<file path="src/rtl/fp_stim_pkg.sv">
// fp_stim_pkg: shared stimulus modes, op modes, FSM states, LFSR polynomial and FP field builders
package fp_stim_pkg;
  typedef enum logic [3:0] {
    M_ZERO, M_RANDOM, M_A_GT_B, M_MAX_POS, M_MAX_NEG,
    M_MIN_NORM_POS, M_MIN_DENORM_POS, M_CUSTOM, M_SPECIFIC
  } stim_mode_e;
  typedef enum logic [1:0] {OP_ADD, OP_SUB, OP_RANDOM, OP_ALT} op_mode_e;
  typedef enum logic [1:0] {IDLE, RUN, DONE} state_e;
  localparam logic [31:0] LFSR_POLY = 32'h8020_0003;
  function automatic logic [63:0] fp_pack(input logic s, input logic [31:0] e, input logic [31:0] m,
                                          input int eb, input int mb);
    logic [63:0] em, mm;
    em = (64'd1 << eb) - 64'd1;
    mm = (64'd1 << mb) - 64'd1;
    return ({63'd0, s} << (eb + mb)) | (({32'd0, e} & em) << mb) | ({32'd0, m} & mm);
  endfunction
  function automatic logic [63:0] fp_max(input logic s, input int eb, input int mb);
    return fp_pack(s, 32'((1 << eb) - 2), '1, eb, mb);
  endfunction
  function automatic logic [63:0] fp_custom(input logic [4:0] r, input int eb, input int mb);
    return fp_pack(1'b0, (32'd1 << (eb - 1)) | {30'd0, r[1:0]}, {29'd0, r[4:2]} << (mb - 3), eb, mb);
  endfunction
endpackage

</file>
<file path="src/rtl/fp_lfsr32.sv">
// fp_lfsr32: 32-bit Galois LFSR (clk, rst_n async low, en advances one step, state = current value)
module fp_lfsr32 import fp_stim_pkg::*; #(
  parameter logic [31:0] SEED = 32'h0000_0001
) (
  input  logic        clk,
  input  logic        rst_n,
  input  logic        en,
  output logic [31:0] state
);
  always_ff @(posedge clk or negedge rst_n)
    if (!rst_n) state <= SEED;
    else if (en) state <= {1'b0, state[31:1]} ^ (state[0] ? LFSR_POLY : 32'd0);
endmodule

</file>
<file path="src/rtl/fp_stim_gen.sv">
// fp_stim_gen: FP operand pair generator (start/mode/op_mode/count/spec_a/spec_b in, valid/ready stream of a, b, operation_select out, busy/done status)
module fp_stim_gen import fp_stim_pkg::*; #(
  parameter int          WIDTH     = 32,
  parameter int          EXP_BITS  = 8,
  parameter int          MANT_BITS = 23,
  parameter logic [31:0] SEED      = 32'hACE1_5EED
) (
  input  logic             clk,
  input  logic             rst_n,
  input  logic             start,
  input  logic [3:0]       mode,
  input  logic [1:0]       op_mode,
  input  logic [15:0]      count,
  input  logic [WIDTH-1:0] spec_a,
  input  logic [WIDTH-1:0] spec_b,
  input  logic             out_ready,
  output logic             out_valid,
  output logic [WIDTH-1:0] a,
  output logic [WIDTH-1:0] b,
  output logic             operation_select,
  output logic             busy,
  output logic             done
);
  if (WIDTH != 1 + EXP_BITS + MANT_BITS) begin : g_width_check
    $error("fp_stim_gen: WIDTH must equal 1+EXP_BITS+MANT_BITS");
  end
  state_e state, state_n;
  logic [3:0] mode_q;
  logic [1:0] op_q;
  logic [15:0] cnt_max, cnt;
  logic [WIDTH-1:0] sa_q, sb_q, ra, rb, hi, lo, va, vb;
  logic [31:0] ra32, rb32;
  logic tog, hs, last;
  function automatic logic [WIDTH-1:0] widen(input logic [31:0] v);
    logic [WIDTH-1:0] r;
    for (int i = 0; i < WIDTH; i++) r[i] = v[i % 32];
    return r;
  endfunction
  fp_lfsr32 #(.SEED(SEED))  u_lfsr_a (.clk(clk), .rst_n(rst_n), .en(hs), .state(ra32));
  fp_lfsr32 #(.SEED(~SEED)) u_lfsr_b (.clk(clk), .rst_n(rst_n), .en(hs), .state(rb32));
  assign hs = out_valid && out_ready;
  assign last = cnt == cnt_max - 16'd1;
  assign out_valid = state == RUN;
  assign busy = state != IDLE;
  assign done = state == DONE;
  always_ff @(posedge clk or negedge rst_n)
    if (!rst_n) state <= IDLE;
    else state <= state_n;
  always_comb begin
    state_n = state;
    state_n = (state == IDLE && start) ? (count == 16'd0 ? DONE : RUN) :
              (state == RUN && hs && last) ? DONE :
              (state == DONE) ? IDLE : state;
  end
  always_ff @(posedge clk or negedge rst_n)
    if (!rst_n) begin
      mode_q <= '0;
      op_q <= '0;
      cnt_max <= '0;
      cnt <= '0;
      sa_q <= '0;
      sb_q <= '0;
      tog <= 1'b0;
    end else if (state == IDLE && start) begin
      mode_q <= mode;
      op_q <= op_mode;
      cnt_max <= count;
      cnt <= '0;
      sa_q <= spec_a;
      sb_q <= spec_b;
      tog <= 1'b0;
    end else if (hs) begin
      cnt <= cnt + 16'd1;
      tog <= ~tog;
    end
  assign ra = widen(ra32);
  assign rb = widen(rb32);
  // Order the random pair so a > b; equal values collapse to (x, x-1), or (1, 0) when both are zero.
  assign hi = (ra > rb) ? ra : (rb > ra) ? rb : (ra == '0) ? WIDTH'(1) : ra;
  assign lo = (ra > rb) ? rb : (rb > ra) ? ra : (ra == '0) ? '0 : ra - WIDTH'(1);
  always_comb begin
    va = '0;
    vb = '0;
    case (mode_q)
      M_RANDOM:         begin va = ra; vb = rb; end
      M_A_GT_B:         begin va = hi; vb = lo; end
      M_MAX_POS:        begin va = WIDTH'(fp_max(1'b0, EXP_BITS, MANT_BITS)); vb = va; end
      M_MAX_NEG:        begin va = WIDTH'(fp_max(1'b1, EXP_BITS, MANT_BITS)); vb = va; end
      M_MIN_NORM_POS:   begin va = WIDTH'(fp_pack(1'b0, 32'd1, 32'd0, EXP_BITS, MANT_BITS)); vb = va; end
      M_MIN_DENORM_POS: begin va = WIDTH'(fp_pack(1'b0, 32'd0, 32'd1, EXP_BITS, MANT_BITS)); vb = va; end
      M_CUSTOM:         begin
                          va = WIDTH'(fp_custom(ra32[4:0], EXP_BITS, MANT_BITS));
                          vb = WIDTH'(fp_custom(rb32[4:0], EXP_BITS, MANT_BITS));
                        end
      M_SPECIFIC:       begin va = sa_q; vb = sb_q; end
      default:          ;
    endcase
  end
  // Outputs are derived from the LFSR state, which only moves on a handshake, so they hold during stalls.
  assign a = out_valid ? va : '0;
  assign b = out_valid ? vb : '0;
  assign operation_select = out_valid && (op_q == OP_ADD ? 1'b0 : op_q == OP_SUB ? 1'b1 :
                                          op_q == OP_RANDOM ? ra32[31] : tog);
endmodule

</file>
<file path="config.mk">
export PLATFORM = ihp-sg13g2
export DESIGN_NAME = fp_stim_gen
export DESIGN_NICKNAME = d
export VERILOG_FILES = /design/src/rtl/fp_stim_pkg.sv /design/src/rtl/fp_lfsr32.sv /design/src/rtl/fp_stim_gen.sv
export SDC_FILE = /design/constraint.sdc
export NUM_CORES = 1
export LEC_CHECK = 0
export ABC_CLOCK_PERIOD_IN_PS = 1800
export BUFFER_PORTS_ARGS = -buffer_cell sg13g2_buf_2
export CAP_MARGIN = 20
export CELL_PAD_IN_SITES_DETAIL_PLACEMENT = 1
export CELL_PAD_IN_SITES_GLOBAL_PLACEMENT = 1
export CORE_AREA = 20 20 242 245
export DETAILED_ROUTE_END_ITERATION = 6
export DIE_AREA = 0 0 262 265
export PLACE_DENSITY = 0.78
export RECOVER_POWER = 50
export SLEW_MARGIN = 30
export SYNTH_ARGS = -nofsm -noshare
export SYNTH_HDL_FRONTEND = slang
export SYNTH_SLANG_ARGS = --single-unit
</file>
<file path="constraint.sdc">
create_clock -name clk -period 1.8 [get_ports clk]
set_clock_uncertainty 0.1 [all_clocks]
set_input_delay 0.09 -clock clk [delete_from_list [all_inputs] [get_ports clk]]
set_output_delay 0.09 -clock clk [all_outputs]
set_load 0.02 [all_outputs]
</file>
### After elaboration in Yosys (flattened, before gate mapping)

Index checks and enable logic that the tools add are counted.

* add/sub/neg operators: 3
* order comparisons: 2
* equal/unequal tests: 13
* muxes and demuxes: 23
* bitwise gates (word level): 5
* reductions and logical operators: 12

Operators by type and width (count)
* $pmux W32 S8: 2
* $mux W32: 10
* $gt A32 B32 Y1: 2
* $xor A31 B32 Y32: 2
* $or A31 B23 Y31: 2
* $logic_not A32 Y1: 1
* $mux W16: 2
* $sub A32 B1 Y32 const B: 1
* $add A16 B1 Y16 const B: 1
* $eq A16 B16 Y1: 1
* $eq A4 B3 Y1 const B: 4
* $logic_not A16 Y1: 1
* $sub A16 B1 Y16 const B: 1
* $eq A4 B2 Y1 const B: 2
* $mux W2: 4
* $logic_and A1 B1 Y1: 5
* $mux W1: 5
* $eq A2 B1 Y1 const B: 2
* $eq A2 B2 Y1 const B: 2
* $eq A4 B1 Y1 const B: 1
* $eq A4 B4 Y1 const B: 1
* $logic_not A2 Y1: 2
* $reduce_bool A2 Y1: 2
* $reduce_bool A3 Y1: 1
* $not A1 Y1: 1

* register bits after elaboration: 169
* output and inout bits: 68
* logic and storage cells: 68

### Longest topological paths before layout

* word-level depth: 6
* gate-level depth with buffers: 13

### By module

From an unflattened synthesis, not the netlist that was laid out.

* cells, all modules: 1251
* area, all modules: 21068.4 um2

Modules (own cells, without submodules)
* fp_stim_gen: times used 1, cells an instance 1037, area each 16233.1 um2, seq. area each 5143.8 um2
* fp_lfsr32 at u_lfsr_b: times used 1, cells an instance 100, area each 2424.0 um2, seq. area each 1567.6 um2
* fp_lfsr32 at u_lfsr_a: times used 1, cells an instance 114, area each 2411.3 um2, seq. area each 1567.6 um2

### Worst setup path after synthesis

No wires, ideal clock.

* path kind: reg-to-output
* from: register u_lfsr_a.state[30]
* to: output port b[23]
* arrival time: 1757 ps
* setup slack: -147 ps
* cell stages (with the launch flop): 12
* path through: dfrbpq_1 buf_8 xor2_1 nand4_1 or3_1 nor4_2 buf_8 nand2_1 nor2_1 mux2_1 mux2_1 o21ai_1

* cells in the longest elaborated chain, start to end: 6
* elaborated cells on any way between the ends: 8
* those cells by class: order compare (2); mux (5); reduce/logical (1)

Ends and longest elaborated chain
* start, declared: line fp_lfsr32.sv:8 `output logic [31:0] state`
* start signal, assigned: line fp_lfsr32.sv:12 `else if (en) state <= {1'b0, state[31:1]} ^ (state[0] ? LFSR_POLY : 32'd0);`
* branches (longest 3 deep; another with $gt A32 B32 Y1)
* $mux W32 (*): line fp_stim_gen.sv:80 `assign lo = (ra > rb) ? rb : (rb > ra) ? ra : (ra == '0) ? '0 : ra - WIDTH'(1);`
* $pmux W32 S8 (*): line fp_stim_gen.sv:84 `case (mode_q)`
* $mux W32 (*): line fp_stim_gen.sv:101 `assign b = out_valid ? vb : '0;`
* end, declared: line fp_stim_gen.sv:19 `output logic [WIDTH-1:0] b,`

Every way passes the cells marked *.

### Worst setup path in the final report

* from: register u_lfsr_b.state[29]
* to: output port b[23]

* cells in the longest elaborated chain, start to end: 5
* elaborated cells on any way between the ends: 6
* those cells by class: order compare (2); mux (4)

Ends and longest elaborated chain (line)
* start, declared: fp_lfsr32.sv:8
* start signal, assigned: fp_lfsr32.sv:12
* $gt A32 B32 Y1: fp_stim_gen.sv:80
* $mux W32: fp_stim_gen.sv:80
* $mux W32 (*): fp_stim_gen.sv:80
* $pmux W32 S8 (*): fp_stim_gen.sv:84
* $mux W32 (*): fp_stim_gen.sv:101

Every way passes the cells marked *; elsewhere a longest branch is shown, timed or not.

==> reports/results.txt <==
status - finished with violations
failing checks - max-fanout violations, negative setup slack
register area share after synthesis - 40.4%
Via density - 7.21
minimum clock period - 2770 ps
Leak - 1290 nW
H-tree levels - 5
commonest cells in the netlist - 190 x o21ai_1, 169 x dfrbpq_1, 138 x mux2_1
Antenna Cells - 0
vias in the first global route - 13200
share of cells above drive strength 1 - 19.5%
period utilisation layout - 154%
Simple-Gate Fraction of Synth Area - 17.0%
XOR/XNOR Fraction of Synth Area - 5.10%
max-slew violation count - 0
max-fanout violation count - 1
clk slew on worst S/H paths - 30 ps
final setup margin - -967 ps
compound-gate portion of the synthesized area - 17.1%
# port buffers - 157
Layout fillers - 3255
Mean Syn Cell Area - 15.5 sq um
drc violations - 0
total global-route track usage - 14.4%
Synth Flop Type - dfrbpq_1
initial antenna violation count - 0
most frequent cell after synthesis - o21ai_1
Final Total Pwr - 24.0 mW
syn nets - 1415
Finished Cell Area - 28200 sq um
Worst Path Required - 1610 ps
Hold WC Path Type - in2reg
Num CTS Buffers - 49
largest family of logic cells by synthesized area - compound AO/OA/AOI/OAI gates
RD Place Congestion - 0.567
GRT overflow - 0
Final setup viols - 64
Nets - 2000
endpoint type of the worst setup path - output pin
Distinct cells, synth - 34
core footprint - 48600 sq um
synthesized area - 20500 sq um
row count - 58
synthesis warning total - 1
RSZ-0062 raised after global routing - true
Max FO, Critical Path - 8
WL per Instance - 42.0 um
flops & latches, synth - 169
CTS root buf - buf_8
first-pass GRT wire length - 111 mm
worst-case hold slack - 69.2 ps
Die X-Extent - 262 um
Worst-Skew Late Latency - 380 ps
post-synthesis mux area share - 12.2%
die height - 265 um
final antenna-violating net count - 0
Yosys top cell by area - dfrbpq_1
dpl hpwl - 51.2 mm
Via Count - 13800
area delta synth->final - 37.4%
Post-Synthesis Cells - 1325
pwr dens - 851 nW/um^2
maximum vdd drop - 14300 uV
Metal2 Routed Length - 38.5 mm
TritonCTS clock tree - built
Metal3 WL - 31.7 mm
Worst Setup Path Type - reg2out
post-place instance area - 23600 sq um
CTS Buffer Depth - 3
Die ar. - 69400 sq um
tap cells - 0
Util after Layout - 57.9%
slew at the pin with the worst max-slew slack - 471 ps
total clock sinks - 169
Max Cap Viol - 0
ranking of synthesized cells by area - dfrbpq_1 40%, mux2_1 12%, o21ai_1 8.4%, nand2_1 4.4%, buf_1 3.3%
fmax - 361 MHz
crit path DAT - 2580 ps
Detailed Route Iter0 Violations - 1460
max_slew headroom - 81.2%
startpoint class of the critical path - flop
Metal4 WL - 10.1 mm
Yosys top cell area share - 40.4%
DRT Pass-1 Iters - 5
Hold Fails Final Rpt - 0
Initial Utilization - 42.1%
I/O pin cnt - 158
wirelength, routed - 80.5 mm
pin count of the biggest net entering global routing - 17
-- worst paths after layout --
kind	slack, ps	startpoint	endpoint	depth (start not counted)
max in group asynchronous	540	rst_n	sb_q[7]	5
min in group asynchronous	410	rst_n	sa_q[31]	3
hold / removal	70	start	cnt_max[3]	3
hold reg to reg	230	sa_q[29]	sa_q[29]	1
setup reg to reg	0	cnt_max[2]	state[0]	10
setup / recovery	-970	u_lfsr_b.state[29]	b[23]	12
-- per-layer routing --
| metal | track usage [%] | share of wire [%] | vias up |
|---|---|---|---|
| Metal4 | 2.60 | 13 | 16 |
| Metal2 | 37.1 | 48 | 6763 |
| Metal5 | 0 | 0.17 | - |
| Metal1 | - | - | 5943 |
| Metal3 | 20.1 | 39 | 1090 |
-- logic make-up (layout without fill, tap and decap cells) --
group / count (synthesis) / in the layout
buf+inv: 201 / 793
mux: 138 / 138
simple gates: 399 / 399
compound gates: 346 / 346
xor+xnor: 72 / 72
flops: 169 / 169
-- flip-flops by register name, summed over array words and instances, names as in the netlist --
name            cells
sa_q               32
sb_q               32
u_lfsr_a.state     32
u_lfsr_b.state     32
cnt                16
cnt_max            16
mode_q              4
op_q                2
state               2
tog                 1
-- worst max-delay path: stages (launching register included) --
cell	delay (ps)
dfrbpq_1	200
xor2_1	180
nand4_1	160
buf_2	130
or3_1	190
nor4_2	220
buf_4	190
nand2_1	140
nor2_1	140
mux2_1	200
mux2_1	130
o21ai_1	170
buf_2	160
-- cell type report --
class	count	area [sq um]	share of cell area [%]
multi-input cells	955	10800	38.3
flip-flops and latches	169	8300	29.5
repair buffers	687	7250	25.8
clock buffers	49	1500	5.34
inverters	48	265	0.941
clock inverters	9	49.0	0.174
-- report_power, final --
group | internal [mW] | switching (mW)
Sequential | 6.88 | 0.868
Clock | 2.66 | 1.46
Combinational | 5.82 | 6.28
Total | 15.4 | 8.61
-- per-stage QoR --
| stage | setup TNS (ps) | instances | setup slack, ps |
|---|---|---|---|
| after global routing | -60560 | 1917 | -1060 |
| after CTS | -37880 | 1893 | -681 |
| after detailed placement | -17330 | 1712 | -421 |
| final | -53430 | 1917 | -967 |
| after global placement | -13720 | 1712 | -329 |
| after floorplan | -1180 | 1325 | -99.6 |
-- layout by cell type (no fill, tap or decap), types with 3 or more instances in the layout --
cell type / count
buf_1: 343
buf_2: 199
o21ai_1: 190
dfrbpq_1: 159
mux2_1: 138
nand2_1: 119
dlygate4sd3_1: 88
nor2_1: 66
buf_8: 62
inv_1: 55
a21oi_1: 47
xor2_1: 45
a221oi_1: 45
nand2b_1: 39
buf_16: 30
xnor2_1: 27
nand3_1: 27
nand4_1: 22
a21o_1: 22
a21oi_2: 21
a22oi_1: 20
nor4_1: 16
nor2b_1: 16
or2_1: 15
nor3_1: 15
buf_4: 14
and2_1: 13
dfrbpq_2: 10
nor3_2: 9
nand2_2: 7
nor4_2: 7
nand3b_1: 5
or3_1: 4
or4_1: 4
nor2_2: 4
and2_2: 3
-- timing repair --
action	in CTS	in global routing
setup endpoints to repair	65	69
resized for setup	103	54
setup buffers	49	32
hold endpoints to repair	93	0
hold buffers	88	0
pin swaps	64	61
Power figures use the tool's default switching activity.
